--- src/rtl/tl_a_client_arbiter.sv ---
// Round-robin arbiter for N L1 Acquire requests; keeps one Acquire in flight to L2 and routes its Grant back.
// Latency: accept at T -> m_a_valid at T+1; m_d_valid sampled at U -> c_d_valid at U+1; next accept at U+2.
// Backpressure: c_a_ready only in IDLE; m_a_valid held until m_a_ready; WAIT_D aborts after TIMEOUT_CYCLES.
module tl_a_client_arbiter #(
    parameter int N_CLIENTS      = 2,
    parameter int ADDR_W         = 32,
    parameter int DATA_W         = 32,
    parameter int TIMEOUT_CYCLES = 64
) (
    input  logic                          clk,
    input  logic                          reset,
    input  logic [N_CLIENTS-1:0]          c_a_valid,
    input  logic [N_CLIENTS-1:0]          c_a_excl,
    input  logic [N_CLIENTS*ADDR_W-1:0]   c_a_addr,
    output logic [N_CLIENTS-1:0]          c_a_ready,
    output logic [N_CLIENTS-1:0]          c_d_valid,
    output logic [DATA_W-1:0]             c_d_data,
    output logic                          c_d_excl,
    output logic                          m_a_valid,
    input  logic                          m_a_ready,
    output logic                          m_a_excl,
    output logic [ADDR_W-1:0]             m_a_addr,
    input  logic                          m_d_valid,
    input  logic [DATA_W-1:0]             m_d_data,
    input  logic                          m_d_excl,
    output logic [$clog2(N_CLIENTS)-1:0]  owner,
    output logic                          busy,
    output logic                          err_timeout
);

    localparam int IDX_W = $clog2(N_CLIENTS);
    localparam int CNT_W = $clog2(TIMEOUT_CYCLES);
    localparam logic [CNT_W-1:0] CNT_LAST = CNT_W'(TIMEOUT_CYCLES - 1);
    localparam logic [IDX_W-1:0] PTR_RST  = IDX_W'(N_CLIENTS - 1);

    typedef enum logic [1:0] {
        IDLE   = 2'd0,
        ISSUE  = 2'd1,
        WAIT_D = 2'd2,
        RESP   = 2'd3
    } state_t;

    typedef struct packed {
        logic              excl;
        logic [ADDR_W-1:0] addr;
    } req_t;

    typedef struct packed {
        logic              excl;
        logic [DATA_W-1:0] data;
    } gnt_t;

    state_t           state, state_nxt;
    logic [IDX_W-1:0] rr_ptr;
    logic [IDX_W-1:0] owner_q;
    logic [IDX_W-1:0] cand_idx;
    logic [IDX_W-1:0] win_idx;
    logic             win_vld;
    req_t             win_req;
    req_t             req_q;
    gnt_t             gnt_q;
    logic [CNT_W-1:0] cnt;
    logic             err_q;
    logic             accept;
    logic             d_take;
    logic             timeout_hit;

    // Search starts one past the last winner and wraps modulo N_CLIENTS.
    always_comb begin
        win_vld  = 1'b0;
        win_idx  = '0;
        cand_idx = '0;
        for (int k = 0; k < N_CLIENTS; k++) begin
            cand_idx = IDX_W'((int'(rr_ptr) + 1 + k) % N_CLIENTS);
            if (!win_vld && c_a_valid[cand_idx]) begin
                win_vld = 1'b1;
                win_idx = cand_idx;
            end
        end
    end

    always_comb begin
        win_req = '0;
        for (int i = 0; i < N_CLIENTS; i++) begin
            if (IDX_W'(i) == win_idx) begin
                win_req.excl = c_a_excl[i];
                win_req.addr = c_a_addr[i*ADDR_W +: ADDR_W];
            end
        end
    end

    assign accept = (state == IDLE) && win_vld;

    always_ff @(posedge clk or posedge reset) begin
        if (reset) begin
            state <= IDLE;
        end else begin
            state <= state_nxt;
        end
    end

    // m_d_valid is only looked at in WAIT_D so a sticky level cannot fake a grant.
    always_comb begin
        state_nxt   = state;
        d_take      = 1'b0;
        timeout_hit = 1'b0;
        case (state)
            IDLE: begin
                if (win_vld) state_nxt = ISSUE;
            end
            ISSUE: begin
                if (m_a_ready) state_nxt = WAIT_D;
            end
            WAIT_D: begin
                if (m_d_valid) begin
                    d_take    = 1'b1;
                    state_nxt = RESP;
                end else if (cnt == CNT_LAST) begin
                    timeout_hit = 1'b1;
                    state_nxt   = IDLE;
                end
            end
            RESP: begin
                state_nxt = IDLE;
            end
            default: begin
                state_nxt = IDLE;
            end
        endcase
    end

    always_ff @(posedge clk or posedge reset) begin
        if (reset) begin
            rr_ptr  <= PTR_RST;
            owner_q <= '0;
            req_q   <= '0;
            gnt_q   <= '0;
            cnt     <= '0;
            err_q   <= 1'b0;
        end else begin
            if (accept) begin
                rr_ptr  <= win_idx;
                owner_q <= win_idx;
                req_q   <= win_req;
            end
            // Counter is held clear while issuing and saturates rather than wrapping.
            if (state == ISSUE) begin
                cnt <= '0;
            end else if ((state == WAIT_D) && (cnt != {CNT_W{1'b1}})) begin
                cnt <= cnt + CNT_W'(1);
            end
            if (d_take) begin
                gnt_q.excl <= m_d_excl;
                gnt_q.data <= m_d_data;
            end
            err_q <= timeout_hit;
        end
    end

    // Reset gates the combinational accept strobe so every output is low while reset is held.
    always_comb begin
        c_a_ready = '0;
        if (accept && !reset) c_a_ready[win_idx] = 1'b1;
    end

    always_comb begin
        c_d_valid = '0;
        if (state == RESP) c_d_valid[owner_q] = 1'b1;
    end

    assign c_d_data    = gnt_q.data;
    assign c_d_excl    = gnt_q.excl;
    assign m_a_valid   = (state == ISSUE);
    assign m_a_excl    = req_q.excl;
    assign m_a_addr    = req_q.addr;
    assign owner       = owner_q;
    assign busy        = (state != IDLE);
    assign err_timeout = err_q;

endmodule

--- config.mk ---
export PLATFORM = ihp-sg13g2
export DESIGN_NAME = tl_a_client_arbiter
export DESIGN_NICKNAME = d
export VERILOG_FILES = /design/src/rtl/tl_a_client_arbiter.sv
export SDC_FILE = /design/constraint.sdc
export NUM_CORES = 1
export LEC_CHECK = 0
export BUFFER_PORTS_ARGS = -buffer_cell sg13g2_buf_2
export CAP_MARGIN = 20
export CORE_MARGIN = 17
export CORE_UTILIZATION = 25
export DETAILED_ROUTE_END_ITERATION = 16
export GPL_TIMING_DRIVEN = 0
export MAX_ROUTING_LAYER = Metal4
export PLACE_DENSITY_LB_ADDON = 0.3
export SYNTH_ARGS = -nofsm -noshare
export SYNTH_HDL_FRONTEND = slang
export SYNTH_SLANG_ARGS = --single-unit
--- constraint.sdc ---
create_clock -name clk -period 4.9 [get_ports clk]
set_input_delay 0.98 -clock clk [delete_from_list [all_inputs] [get_ports clk]]
set_output_delay 0.98 -clock clk [all_outputs]
set_load 0.03 [all_outputs]
--- ihp-sg13g2_excerpts/config.mk ---
# From ihp-sg13g2/config.mk (excerpt)
# The design's config.mk overrides what is set with ?=.
export DONT_USE_CELLS += \
sg13g2_lgcp_1 \
sg13g2_sighold \
sg13g2_slgcp_1 \
sg13g2_dfrbp_2
export CORE_MARGIN ?= 17.5
export PLACE_DENSITY ?= 0.65
export MIN_ROUTING_LAYER    ?= Metal2
export MAX_ROUTING_LAYER    ?= Metal5
--- ihp-sg13g2_excerpts/tech.lef ---
# From ihp-sg13g2/lef/sg13g2_tech.lef (excerpt)
LAYER Metal2
  TYPE ROUTING ;
  DIRECTION VERTICAL ;
  PITCH 0.48 ;
  WIDTH 0.20 ;
END Metal2
LAYER Metal3
  TYPE ROUTING ;
  DIRECTION HORIZONTAL ;
  PITCH 0.42 ;
  WIDTH 0.20 ;
END Metal3
LAYER Metal4
  TYPE ROUTING ;
  DIRECTION VERTICAL ;
  PITCH 0.48 ;
  WIDTH 0.20 ;
END Metal4
LAYER Metal5
  TYPE ROUTING ;
  DIRECTION HORIZONTAL ;
  PITCH 0.42 ;
  WIDTH 0.20 ;
END Metal5
# From ihp-sg13g2/lef/sg13g2_stdcell.lef (excerpt)
SITE CoreSite
  CLASS CORE ;
  SIZE 0.48 BY 3.78 ;
END CoreSite
--- ihp-sg13g2_excerpts/setRC.tcl ---
# From ihp-sg13g2/setRC.tcl (excerpt)
# kohm/um and pF/um, for estimates until the routed wires are extracted.
set_layer_rc -layer Metal2 -resistance 2.53519E-03 -capacitance 1.69121E-04
set_layer_rc -layer Metal3 -resistance 1.54329E-03 -capacitance 1.82832E-04
set_layer_rc -layer Metal4 -resistance 6.31424E-04 -capacitance 1.66454E-04
set_layer_rc -layer Metal5 -resistance 6.84051E-04 -capacitance 8.57431E-05
set_wire_rc -signal -resistance 2.07259E-03 -capacitance 1.73072E-04
set_wire_rc -clock -resistance 2.48603E-03 -capacitance 1.44812E-04
--- ihp-sg13g2_excerpts/cells.lib ---
/* Excerpt of the cell library that the flow read, with its values unchanged. Cells: for some kinds
   of gate, the type with the most instances after synthesis of run 1. It also covers part of the
   worst setup path after layout of run 1. Delay tables are given for some arcs of that path, cut to
   the rows and columns near its slews and loads. Other cells, attributes and tables are omitted. */
/* ihp-sg13g2/lib/sg13g2_stdcell_typ_1p20V_25C.lib */
library (sg13g2_stdcell_typ_1p20V_25C) {
  delay_model : table_lookup;
  capacitive_load_unit (1,pf);
  leakage_power_unit : "1pW";
  time_unit : "1ns";
  voltage_unit : "1V";
  nom_temperature : 25;
  nom_voltage : 1.2;
  operating_conditions (sg13g2_stdcell_typ_1p20V_25C) {
    process : 1;
    temperature : 25;
    voltage : 1.2;
  }
  lu_table_template (TIMING_DELAY_7x7ds1) {
    variable_1 : input_net_transition;
    variable_2 : total_output_net_capacitance;
  }
  cell (sg13g2_and4_1) {
    area : 14.5152;
    pin (X) {
      direction : "output";
      function : "(A*B*C*D)";
      timing () {
        related_pin : "B";
        timing_sense : positive_unate;
        timing_type : combinational;
        cell_rise (TIMING_DELAY_7x7ds1) {
          index_1 ("0.0966, 0.174, 0.3294, 0.6408");
          index_2 ("0.001, 0.0234, 0.039");
          values ( \
            "0.157046, 0.240545, 0.285983", \
            "0.18056, 0.26552, 0.311143", \
            "0.217087, 0.304998, 0.350972", \
            "0.270831, 0.3647, 0.411112" \
          );
        }
      }
    }
    pin (A) {
      direction : "input";
      capacitance : 0.00236977;
    }
    pin (B) {
      direction : "input";
      capacitance : 0.00249579;
    }
    pin (C) {
      direction : "input";
      capacitance : 0.00249119;
    }
    pin (D) {
      direction : "input";
      capacitance : 0.00249915;
    }
  }
  cell (sg13g2_buf_1) {
    area : 7.2576;
    cell_leakage_power : 110.317;
    pin (X) {
      direction : "output";
      function : "A";
      timing () {
        related_pin : "A";
        timing_sense : positive_unate;
        timing_type : combinational;
        cell_rise (TIMING_DELAY_7x7ds1) {
          index_1 ("0.0186, 0.0966, 0.174, 0.3294");
          index_2 ("0.001, 0.0234, 0.039, 0.0648, 0.108");
          values ( \
            "0.0497009, 0.115315, 0.158891, 0.230819, 0.350969", \
            "0.0829743, 0.149228, 0.192875, 0.26469, 0.385024", \
            "0.103788, 0.170779, 0.214343, 0.286279, 0.406452", \
            "0.132908, 0.202704, 0.246186, 0.317797, 0.437829" \
          );
        }
      }
    }
    pin (A) {
      direction : "input";
      capacitance : 0.00226339;
    }
  }
  cell (sg13g2_buf_2) {
    area : 9.072;
    pin (X) {
      direction : "output";
      function : "A";
      timing () {
        related_pin : "A";
        timing_sense : positive_unate;
        timing_type : combinational;
        cell_rise (TIMING_DELAY_7x7ds1) {
          index_1 ("0.0186, 0.0966");
          index_2 ("0.001, 0.0468");
          values ( \
            "0.0560683, 0.126202", \
            "0.0935084, 0.164723" \
          );
        }
        cell_fall (TIMING_DELAY_7x7ds1) {
          index_1 ("0.0186, 0.0966");
          index_2 ("0.001, 0.0468, 0.078");
          values ( \
            "0.0610477, 0.122568, 0.157706", \
            "0.0973287, 0.160149, 0.195372" \
          );
        }
      }
    }
    pin (A) {
      direction : "input";
      capacitance : 0.00261926;
    }
  }
  cell (sg13g2_dfrbpq_1) {
    area : 48.9888;
    cell_leakage_power : 510.516;
    pin (Q) {
      direction : "output";
      function : "IQ";
    }
    pin (CLK) {
      direction : "input";
      capacitance : 0.00276968;
    }
    pin (D) {
      direction : "input";
      capacitance : 0.00141962;
    }
    pin (RESET_B) {
      direction : "input";
      capacitance : 0.00508666;
    }
    ff (IQ,IQN) {
      clear : "RESET_B'";
      clocked_on : "CLK";
      next_state : "D";
    }
  }
  cell (sg13g2_inv_1) {
    area : 5.4432;
    pin (Y) {
      direction : "output";
      function : "!(A)";
      timing () {
        related_pin : "A";
        timing_sense : negative_unate;
        timing_type : combinational;
        cell_rise (TIMING_DELAY_7x7ds1) {
          index_1 ("0.0186, 0.0966");
          index_2 ("0.0234, 0.039, 0.0648");
          values ( \
            "0.0848969, 0.128137, 0.199515", \
            "0.127379, 0.172342, 0.243951" \
          );
        }
      }
    }
    pin (A) {
      direction : "input";
      capacitance : 0.00286745;
    }
  }
  cell (sg13g2_mux2_1) {
    area : 18.144;
    cell_leakage_power : 246.339;
    pin (X) {
      direction : "output";
      function : "(!S*A0)+(S*A1)";
    }
    pin (A0) {
      direction : "input";
      capacitance : 0.00278055;
    }
    pin (A1) {
      direction : "input";
      capacitance : 0.00288461;
    }
    pin (S) {
      direction : "input";
      capacitance : 0.00505031;
    }
  }
  cell (sg13g2_nand4_1) {
    area : 10.8864;
    cell_leakage_power : 91.5718;
    pin (Y) {
      direction : "output";
      function : "!(A*B*C*D)";
    }
    pin (A) {
      direction : "input";
      capacitance : 0.00287103;
    }
    pin (B) {
      direction : "input";
      capacitance : 0.00301034;
    }
    pin (C) {
      direction : "input";
      capacitance : 0.00302907;
    }
    pin (D) {
      direction : "input";
      capacitance : 0.00299934;
    }
  }
  cell (sg13g2_o21ai_1) {
    area : 9.072;
    cell_leakage_power : 126.64;
    pin (Y) {
      direction : "output";
      function : "!((A1+A2)*B1)";
    }
    pin (A1) {
      direction : "input";
      capacitance : 0.00337155;
    }
    pin (A2) {
      direction : "input";
      capacitance : 0.0033406;
    }
    pin (B1) {
      direction : "input";
      capacitance : 0.00320963;
    }
  }
}
## Cells and area after synthesis of run 1, for the excerpt's cell types

Cells by type:

| cell | number | area (µm²) |
|---|---|---|
| dfrbpq_1 | 77 | 3772.1 |
| nand4_1 | 67 | 729.4 |
| o21ai_1 | 36 | 326.6 |
| mux2_1 | 33 | 598.8 |
| buf_1 | 20 | 145.2 |
| buf_2 | 10 | 90.7 |
| inv_1 | 7 | 38.1 |
| and4_1 | 3 | 43.5 |
| other types (19) | 84 | 869.1 |
| total | 337 | 6613.5 |

## Slew, load and delay along the final worst setup path of run 1

With extracted wires. A load is pins plus wire; the timer also models wire resistance, so a delay can differ from the table's value at that load.

- Path type: input to output
- Arrival at the input port: 0.9800 ns

Arc by arc:

| cell | timing arc | edge in and out | wire delay to the input (ns) | input slew (ns) | output load (pF) | cell delay (ns) | arrival at the output (ns) |
|---|---|---|---|---|---|---|---|
| buf_2 | A -> X | fall -> fall | 0.0001 | 0.0002 | 0.0033 | 0.0556 | 1.0357 |
| inv_1 | A -> Y | fall -> rise | 0.0000 | 0.0184 | 0.0276 | 0.0961 | 1.1318 |
| buf_1 | A -> X | rise -> rise | 0.0001 | 0.1157 | 0.0208 | 0.1467 | 1.2785 |
| buf_1 | A -> X | rise -> rise | 0.0002 | 0.0927 | 0.0469 | 0.2124 | 1.4911 |
| buf_1 | A -> X | rise -> rise | 0.0013 | 0.1958 | 0.0552 | 0.2634 | 1.7558 |
| and4_1 | B -> X | rise -> rise | 0.0008 | 0.2293 | 0.0059 | 0.2124 | 1.9690 |
| buf_2 | A -> X | rise -> rise | 0.0001 | 0.0519 | 0.0328 | 0.1208 | 2.0899 |

- Arrival time: 2.0904 ns
- Required time: 3.9200 ns
- Slack: 1.8296 ns

==> key figures, run 1 <==
Setup path
  – R2R Setup Slk: 3.48 ns
  – WP data arrival: 2.09 ns
  – Critical-path maximum fanout: 8
  – Worst setup EP type: output pin
  – Worst reg2reg path depth: 7
  – CP Class: primary input to output pin
  – Reg2reg end: c_d_data[0]
  – Critical Path Start Type: primary input
  – Critical Path RT: 3.92 ns
  – R2r startpoint: state[1]

Timing
  – Setup TNS: 0 ns
  – Slew of the pin with the lowest slew margin: 0.262 ns
  – Final Hold Viols: 0
  – RSZ-0062 raised after global routing: no
  – Pins over their fanout limit: 1
  – Setup Viol. Count Final: 0
  – Fmax: 326 MHz
  – Slew headroom: 89.5%
  – Final period util: 62.7%
  – Fin. max-slew vios: 0
  – Clock Skew: 0.0109 ns
  – Min Clock Period, post-route: 3.07 ns

Placement
  – Post-detail-place hpwl: 16700 microns
  – Cells after DPL: 559
  – IO buf count: 176
  – Gpl congestion: 0.630

Die
  – Row Count: 42
  – Height of the chip: 197 microns
  – Placeable Area: 0.0258 sq mm
  – Ports: 179
  – Die width: 197 microns
  – DIE AREA: 0.0387 sq mm
  – Initial Util: 25.7%
  – Num tapcells: 0

Global route
  – Overflow left after global routing: 0
  – Largest net degree at the start of global routing: 17
  – First-pass GRT wire length: 30100 microns
  – GRT Total Usage: 9.79%
  – Initial antenna violation count: 0
  – Vias in the first global route: 3911

Logic synthesis
  – Yosys warning count: 1
  – Syn_area_per_cell: 19.6 sq um
  – Top FF cell, synth: dfrbpq_1
  – Sequential-to-total area share from yosys stat: 57.0%
  – Gate count of the mapped netlist: 337
  – Syn_nets: 442
  – Cell variety after synth: 27
  – Synth Register Bits: 77
  – Netlist Area Pre-Place: 0.00661 sq mm

Final layout
  – Multi-input combinational cell area: 0.00244 sq mm
  – P&R area growth vs syn: 40.8%
  – Nets: 683
  – Inserted Diodes: 0
  – Sequential Area: 0.00377 sq mm
  – Fillers: 1650
  – Commonest non-fill, non-tap cell in the layout: buf_2
  – Non-Filler Instances: 579
  – Most frequent cells in the layout: buf_2, dfrbpq_1, nand4_1
  – Share of cells above drive strength 1: 36.8%

Clock tree
  – Setup bufs post-CTS: 0
  – Post-CTS Hold Buffers: 0
  – Clock transition at path regs: 0.03 ns
  – Clock Root Buffer: buf_8
  – CTS max path bufs: 2
  – Later-pin clock latency in the skew report: 0.30 ns
  – Post_cts resized: 0
  – CTS buffer count: 17
  – TritonCTS clock tree: built
  – H-tree levels: 4
  – CTS Sinks: 77

Detailed routing
  – Vias after detailed routing: 3600
  – DRT iter0 DRCs: 253
  – WL final: 20500 microns
  – DRC Markers: 0
  – DR pass1 iterations: 4
  – Post-route ant nets: 0
  – Via/cell ratio: 6.22
  – WL per Instance: 35.4 microns

Outcome
  – Outcome: finished with violations
  – Failing checks: max-fanout violations

Hold path
  – Worst Hold End: rr_ptr
  – Worst hold start: rr_ptr
  – Hold path cells: 2
  – Hold Crit Class: register to register

Power
  – Pwr dens: 337 mW/mm^2
  – Maximum vdd drop: 3580 uV
  – Leak Pwr: 1.09 uW

Flow run
  – Max cap viols: 0
worst max-delay path, stage by stage:
cell	delay [ns]
buf_2	0.06
inv_1	0.10
buf_1	0.15
buf_1	0.21
buf_1	0.26
and4_1	0.21
buf_2	0.12
power by group:
part | switching [uW] | total (uW) | internal [uW]
Sequential | 100 | 1350 | 1250
Combinational | 654 | 1080 | 423
Clock | 218 | 710 | 490
Total | 973 | 3140 | 2170
metrics by stage:
step / utilization [%] / hold WS [ns] / instance area [sq um] / setup slack [ns] / power, uW
2_1_floorplan: - / 0.274 / 6610 / 1.32 / 2010
3_3_place_gp: 31.9 / 0.292 / 8210 / 0.684 / 2390
3_5_place_dp: 33.2 / 0.289 / 8540 / 1.80 / 2450
4_1_cts: 36.1 / 0.298 / 9310 / 1.80 / 3170
5_1_grt: 36.1 / 0.320 / 9310 / 1.72 / 3290
6_report: 36.1 / 0.294 / 9310 / 1.83 / 3140
Yosys cell counts (3+ instances only):
cell / count / area, sq um
mux2_1: 33 / 599
and4_1: 3 / 43.5
nand2b_1: 3 / 27.2
inv_1: 7 / 38.1
nand4_1: 67 / 729
buf_8: 4 / 94.3
nand3_1: 37 / 336
nor2_1: 4 / 29.0
and3_1: 4 / 50.8
dfrbpq_1: 77 / 3770
nand2_1: 4 / 29.0
buf_2: 10 / 90.7
a21oi_1: 5 / 45.4
nor3_1: 6 / 54.4
o21ai_1: 36 / 327
buf_1: 20 / 145
a221oi_1: 5 / 72.6
kinds of logic after synthesis:
kind of cell / share of synthesized area, %
AOI/OAI and AO/OA: 7.08
and+or+nand+nor: 20.7
DFF: 57.0
muxes: 9.05
buffers and inverters: 6.12
how the worst max path moves through the flow:
stage               startpoint           end  slack, ns
floorplan                reset  c_a_ready[0]       1.32
global placement         reset  c_a_ready[0]       0.68
detailed placement       reset  c_a_ready[0]       1.80
CTS                      reset  c_a_ready[0]       1.80
global route             reset  c_a_ready[0]       1.72
finish                   reset  c_a_ready[0]       1.83
final cells by class:
type / instances / share of cell area [%]
Clock buffer: 17 / 8.05
Inverter: 8 / 0.487
Multi-Input combinational cell: 216 / 26.2
Sequential cell: 77 / 40.5
Buffer: 36 / 3.86
Timing Repair Buffer: 222 / 20.7
Clock inverter: 3 / 0.175
sequential cells by signal, summed over array words and instances, names as in the netlist:
signal	flops
c_d_data	32
c_d_excl	1
cnt	6
err_timeout	1
m_a_addr	32
m_a_excl	1
owner	1
rr_ptr	1
state	2
per-layer routing:
layer   wire, microns  global-route usage [%]
Metal3           8820                    11.0
Metal4            347                       0
Metal5              0                       -
Metal2          11300                    18.1
Power figures use the tool's default switching activity.
==> inputs of run 2 (changes only) <==
--- a/config.mk
+++ b/config.mk
@@ -5,6 +5,7 @@
 export SDC_FILE = /design/constraint.sdc
 export NUM_CORES = 1
 export LEC_CHECK = 0
+export ABC_AREA = 1
 export BUFFER_PORTS_ARGS = -buffer_cell sg13g2_buf_2
 export CAP_MARGIN = 20
 export CORE_MARGIN = 17
==> constraint.sdc (replaced) <==
create_clock -name clk -period 2.7 [get_ports clk]
set_input_delay 0.54 -clock clk [delete_from_list [all_inputs] [get_ports clk]]
set_output_delay 0.54 -clock clk [all_outputs]
set_load 0.03 [all_outputs]
==> run 2 against run 1 <==
  * The flow still finishes with violations (max-fanout violations)
  * Sequential cell count unchanged
  * Die area decreased by 6.5%
  * Hold slack improved by 0.00060 ns
  * Non-clock buffer count decreased by 44
  * Power increased by 73%
  * Synthesized cell count decreased by 5.0%
  * Critical endpoint is now c_a_ready[1]
  * Register-to-register slack got worse by 2.2 ns
  * Sequential share of layout area increased by 3.1 points
  * Highest routed layer unchanged
  * Combinational power increased by 56%
==> key figures, run 2 <==
Flow run
  – Max cap viols: 0

Final layout
  – Nets: 646
  – Share of cells above drive strength 1: 39.7%
  – Non-Filler Instances: 542
  – Commonest non-fill, non-tap cell in the layout: buf_2
  – P&R area growth vs syn: 41.9%
  – Fillers: 1503
  – Inserted Diodes: 0
  – Post-Route Utilization: 36.8%
  – Most frequent cells in the layout: buf_2, nand2_1, dfrbpq_1

Detailed routing
  – WL final: 15700 microns
  – WL per Instance: 29.0 microns
  – DRC Markers: 0
  – Post-route ant nets: 0
  – DRT iter0 DRCs: 77
  – DR pass1 iterations: 4
  – Via/cell ratio: 5.30
  – Vias after detailed routing: 2871

Outcome
  – Failing checks: max-fanout violations
  – Outcome: finished with violations

Clock tree
  – TritonCTS clock tree: built
  – CTS max path bufs: 2
  – H-tree levels: 4
  – Post-CTS Hold Buffers: 0
  – CTS buffer count: 17
  – CTS Sinks: 77
  – Later-pin clock latency in the skew report: 0.30 ns
  – Clock Root Buffer: buf_8
  – Setup bufs post-CTS: 0
  – Clock transition at path regs: 0.03 ns
  – Post_cts resized: 0

Die
  – Ports: 179
  – Num tapcells: 0
  – DIE AREA: 0.0362 sq mm
  – Placeable Area: 0.0235 sq mm
  – Row Count: 40
  – Height of the chip: 190 microns
  – Initial Util: 25.9%
  – Die width: 190 microns

Setup path
  – Critical-path maximum fanout: 7
  – Critical path's most frequent cell: buf_2
  – Crit path largest cell delay: 0.17 ns
  – WP data arrival: 1.30 ns
  – Worst setup EP type: output pin
  – R2r startpoint: state[1]
  – CP Class: primary input to output pin
  – Critical Path Start Type: primary input
  – Critical Path RT: 2.16 ns
  – Slowest CP cell: nor2_2
  – CP cell instances: buf_2 -> inv_1 -> o21ai_1 -> nor2_2 -> buf_2 -> inv_1 -> nor2_1 -> buf_2
  – Critical path launch point: c_a_valid[0]

Timing
  – Final Hold Viols: 0
  – Setup Viol. Count Final: 0
  – Slew of the pin with the lowest slew margin: 0.267 ns
  – Min Clock Period, post-route: 1.84 ns
  – Fin. max-slew vios: 0
  – Pins over their fanout limit: 1
  – Worst Slack Setup Final: 0.863 ns
  – Clock Skew: 0.00401 ns
  – Final period util: 68.0%
  – Fmax: 544 MHz
  – Setup TNS: 0 ns
  – RSZ-0062 raised after global routing: no
  – Slew headroom: 89.4%

Logic synthesis
  – Cell variety after synth: 24
  – Top-area cell type share of the netlist area: 61.9%
  – Most frequent cells after synthesis: nand2_1, dfrbpq_1, nand3_1, mux2_1, inv_1
  – Sequential-to-total area share from yosys stat: 61.9%
  – Largest area contributor in the netlist: dfrbpq_1
  – Syn_area_per_cell: 19.1 sq um
  – Synth area leaders: dfrbpq_1, nand2_1, mux2_1, nand3_1, inv_1
  – Top FF cell, synth: dfrbpq_1
  – Top-count cell post-synth: nand2_1
  – Netlist Area Pre-Place: 0.00610 sq mm
  – Gate count of the mapped netlist: 320
  – Yosys warning count: 1
  – Synth Register Bits: 77
  – Syn_nets: 425

Placement
  – Gpl congestion: 0.730
  – IO buf count: 178
  – Cells after DPL: 522
  – Pre-CTS setup slack: 0.840 ns
  – Post-detail-place hpwl: 12900 microns

Power
  – Pint: 3840 uW
  – Net Sw Frac: 29.1%
  – Leak Pwr: 0.989 uW
  – Maximum vdd drop: 3460 uV
  – Flop pwr share: 45.4%
  – Gate power share: 31.1%
  – Clock power share: 23.5%
  – Pwr dens: 627 mW/mm^2
  – Net switching power: 1580 uW

Global route
  – First-pass GRT wire length: 23400 microns
  – Overflow left after global routing: 0
  – GRT Total Usage: 8.23%
  – Vias in the first global route: 3199
  – Largest net degree at the start of global routing: 17
  – Initial antenna violation count: 0

Hold path
  – Hold Crit Class: register to register
  – Worst hold start: cnt[3]
-- run 2: cell count changes in the layout (fill, tap and decap cells not counted), sizes merged, moves of 2 or more --
cell	change
nand2	+99
nand4	-67
buf	-44
o21ai	-27
inv	+14
a221oi	-5
nor2	+5
and3	-4
a21oi	-3
a22oi	+3
and4	-3
nor3	-3
and2	-2
nand2b	-2
-- run 2: kinds of logic (layout without fill, tap and decap cells) --
| group | Yosys count | in the layout | share of synthesized area [%] |
|---|---|---|---|
| muxes | 33 | 33 | 9.82 |
| AOI/OAI and AO/OA | 16 | 16 | 2.56 |
| DFF | 77 | 77 | 61.9 |
| buffers and inverters | 34 | 256 | 4.49 |
| xor gates and xnor gates | 2 | 2 | 0.476 |
| and+or+nand+nor | 158 | 158 | 20.8 |
-- run 2: metal layers --
| layer | vias up | global-route usage, % | wire length [microns] |
|---|---|---|---|
| Metal1 | 1549 | - | - |
| Metal2 | 1298 | 13.5 | 7690 |
| Metal3 | 24 | 10.5 | 7850 |
| Metal4 | 0 | 0 | 180 |
| Metal5 | - | - | 0 |
-- run 2: power by group through the flow --
stage / sequential, uW / clock, uW / combinational [uW]
floorplan: 2900 / 0 / 612
global placement: 2470 / 0 / 1670
detailed placement: 2470 / 0 / 1720
CTS: 2470 / 1300 / 1720
global route: 2500 / 1350 / 1830
finish: 2460 / 1270 / 1680
-- run 2: stage by stage --
step | power (uW) | hold WS, ns | area, sq um
2_1_floorplan | 3510 | 0.270 | 6100
3_5_place_dp | 4190 | 0.287 | 7890
5_1_grt | 5680 | 0.321 | 8650
6_report | 5420 | 0.295 | 8650
3_3_place_gp | 4140 | 0.284 | 7710
4_1_cts | 5490 | 0.296 | 8650
-- run 2: layout make-up --
cell class / instances / area, sq um / area share [%]
Sequential cell: 77 / 3770 / 43.6
Multi-Input combinational cell: 209 / 2050 / 23.7
Timing Repair Buffer: 202 / 1790 / 20.7
Clock buffer: 17 / 749 / 8.66
Buffer: 12 / 143 / 1.66
Inverter: 22 / 131 / 1.51
Clock inverter: 3 / 16.3 / 0.189
-- run 2: critical path: cells and delay by family --
family | cells | cell delay, ns
AND/OR/NAND/NOR | 2 | 0.24
buffers and inverters | 5 | 0.41
AO/OA/AOI/OAI | 1 | 0.09
-- run 2: path summary, 6_finish.rpt --
kind / slack (ns) / cells past startpoint / to
setup / recovery: 0.86 / 8 / c_a_ready[1]
hold / removal: 0.29 / 2 / cnt[3]
setup reg to reg: 1.33 / 7 / c_d_data[1]
hold reg to reg: 0.29 / 2 / cnt[3]
max in group asynchronous: 1.22 / 6 / c_d_data[1]
min in group asynchronous: 0.64 / 3 / c_d_data[26]
==> inputs of run 3 (changes only) <==
==> constraint.sdc (replaced) <==
create_clock -name clk -period 1.8 [get_ports clk]
set_input_delay 0.36 -clock clk [delete_from_list [all_inputs] [get_ports clk]]
set_output_delay 0.36 -clock clk [all_outputs]
set_load 0.03 [all_outputs]
==> run 3 against run 2 <==
  * The flow still finishes with violations (max-fanout violations)
  * Clock skew decreased by 0.00071 ns
  * Utilization about the same
  * Final area is 0.13% higher
  * Clock power is 50% higher
  * Global-route usage about the same
  * Sequential power grew 50%
  * Routed wire length fell by 1.3%
  * Die area is the same
  * Clock-buffer cell count unchanged
  * Critical path type is now register to output pin
  * Highest routed layer unchanged
==> key figures, run 3 (synthesis results as in run 2) <==
Outcome
  – Outcome: finished with violations
  – Failing checks: max-fanout violations

Die
  – Initial Util: 25.9%
  – Ports: 179
  – Num tapcells: 0
  – Placeable Area: 0.0235 sq mm
  – DIE AREA: 0.0362 sq mm
  – Row Count: 40
  – Height of the chip: 190 microns
  – Die width: 190 microns

Detailed routing
  – WL final: 15500 microns
  – DR pass1 iterations: 4
  – Vias after detailed routing: 2898
  – WL per Instance: 28.6 microns
  – DRT iter0 DRCs: 142
  – Post-route ant nets: 0
  – DRC Markers: 0
  – Via/cell ratio: 5.34

Final layout
  – Inserted Diodes: 0
  – Fillers: 1490
  – Non-Filler Instances: 543
  – Most frequent cells in the layout: buf_2, nand2_1, dfrbpq_1
  – P&R area growth vs syn: 42.1%
  – Nets: 647
  – Share of cells above drive strength 1: 40.0%
  – Commonest non-fill, non-tap cell in the layout: buf_2

Global route
  – Vias in the first global route: 3313
  – First-pass GRT wire length: 23400 microns
  – Initial antenna violation count: 0
  – Largest net degree at the start of global routing: 17
  – GRT Total Usage: 8.19%
  – Overflow left after global routing: 0

Hold path
  – Hold Crit Class: primary input to register

Power
  – Clock power share: 23.4%
  – Net switching power: 2340 uW
  – Tot Pwr: 8110 uW
  – Flop pwr share: 45.5%
  – Net Sw Frac: 28.9%
  – Maximum vdd drop: 7600 uV
  – Pwr dens: 936 mW/mm^2
  – Leak Pwr: 0.993 uW
  – Gate power share: 31.1%
  – Pint: 5760 uW

Clock tree
  – CTS buffer count: 17
  – H-tree levels: 4
  – Clock Root Buffer: buf_8
  – CTS max path bufs: 2
  – CTS Sinks: 77
  – TritonCTS clock tree: built
  – Later-pin clock latency in the skew report: 0.30 ns
  – Clock transition at path regs: 0.03 ns
  – Post-CTS Hold Buffers: 0

Timing
  – Min Clock Period, post-route: 1.60 ns
  – Fmax: 623 MHz
  – Fin. max-slew vios: 0
  – Final Hold Viols: 0
  – RSZ-0062 raised after global routing: no
  – Setup Viol. Count Final: 0
  – Slew headroom: 89.4%
  – Clock Skew: 0.00330 ns
  – Worst Slack Setup Final: 0.196 ns
  – Slew of the pin with the lowest slew margin: 0.266 ns
  – Setup TNS: 0 ns
  – Final period util: 89.1%
  – Pins over their fanout limit: 1

Placement
  – Post-detail-place hpwl: 12900 microns
  – Gpl congestion: 0.724
  – Pre-CTS setup slack: 0.0683 ns
  – Cells after DPL: 522
  – IO buf count: 178

Flow run
  – Max cap viols: 0

Setup path
  – CP Class: register to output pin
  – Crit path largest cell delay: 0.22 ns
  – Critical Path Start Type: register
  – Worst setup EP type: output pin
  – Critical path's most frequent cell: buf_2
  – Critical-path maximum fanout: 8
  – WP data arrival: 1.24 ns
  – Critical Path RT: 1.44 ns
  – CP cell instances: nor2_2 -> inv_1 -> nor2_2 -> buf_2 -> buf_2 -> inv_1 -> nor2_1 -> buf_2
  – Slowest CP cell: dfrbpq_1
run 3: cell count changes in the layout (fill, tap and decap cells not counted), sizes merged:
cell  delta
buf      +1
run 3: final timing paths:
kind | startpoint | end | slack, ns | cells after the start
worst max-delay path | state[1] | c_a_ready[1] | 0.20 | 8
worst min-delay path | c_a_addr[6] | m_a_addr[6] | 0.24 | 3
worst max register to register | state[1] | c_d_data[23] | 0.43 | 7
worst min register to register | cnt[3] | cnt[3] | 0.30 | 2
max in group asynchronous | reset | m_a_addr[28] | 0.60 | 6
min in group asynchronous | reset | m_a_addr[8] | 0.62 | 4
run 3: area by class of cell:
| cell class | count | area [sq um] | share of cell area [%] |
|---|---|---|---|
| plain buffers | 12 | 143 | 1.65 |
| flip-flops and latches | 77 | 3770 | 43.5 |
| repair buffers | 203 | 1800 | 20.8 |
| multi-input cells | 209 | 2050 | 23.7 |
| clock buffers | 17 | 749 | 8.65 |
| inverters | 22 | 132 | 1.53 |
| clock inverters | 3 | 16.3 | 0.189 |
run 3: worst max-delay path, delay by kind of cell (launching register included):
kind,cells,cell delay (ns)
buffers and inverters,5,0.49
and+or+nand+nor,3,0.25
DFF,1,0.22
run 3: power by group through the flow:
stage          combinational (uW)  clock (uW)  sequential (uW)
3_3_place_gp                 2510           0             3690
6_report                     2520        1900             3690
4_1_cts                      2580        1940             3700
3_5_place_dp                 2580           0             3700
2_1_floorplan                 918           0             4340
5_1_grt                      2760        2010             3760
run 3: per-stage QoR:
stage	area, sq um	hold WS (ns)	util, %
after floorplan	6100	0.270	-
after global placement	7710	0.282	32.8
after detailed placement	7890	0.295	33.5
after CTS	8660	0.222	36.8
after global routing	8660	0.225	36.8
final	8660	0.243	36.8
run 3: layer usage:
metal	global-route usage [%]	vias to the layer above	wire, microns
Metal5	-	-	0
Metal4	0	0	90
Metal3	10.6	24	7860
Metal2	13.2	1316	7570
Metal1	-	1558	-
run 3: repair_timing:
| item | CTS | global route |
|---|---|---|
| pin swaps | 1 | 0 |
| setup buffers | 1 | 0 |
| endpoints found under the hold margin | 0 | 0 |
| gates resized for setup | 0 | 1 |
| endpoints found under the setup margin | 1 | 1 |
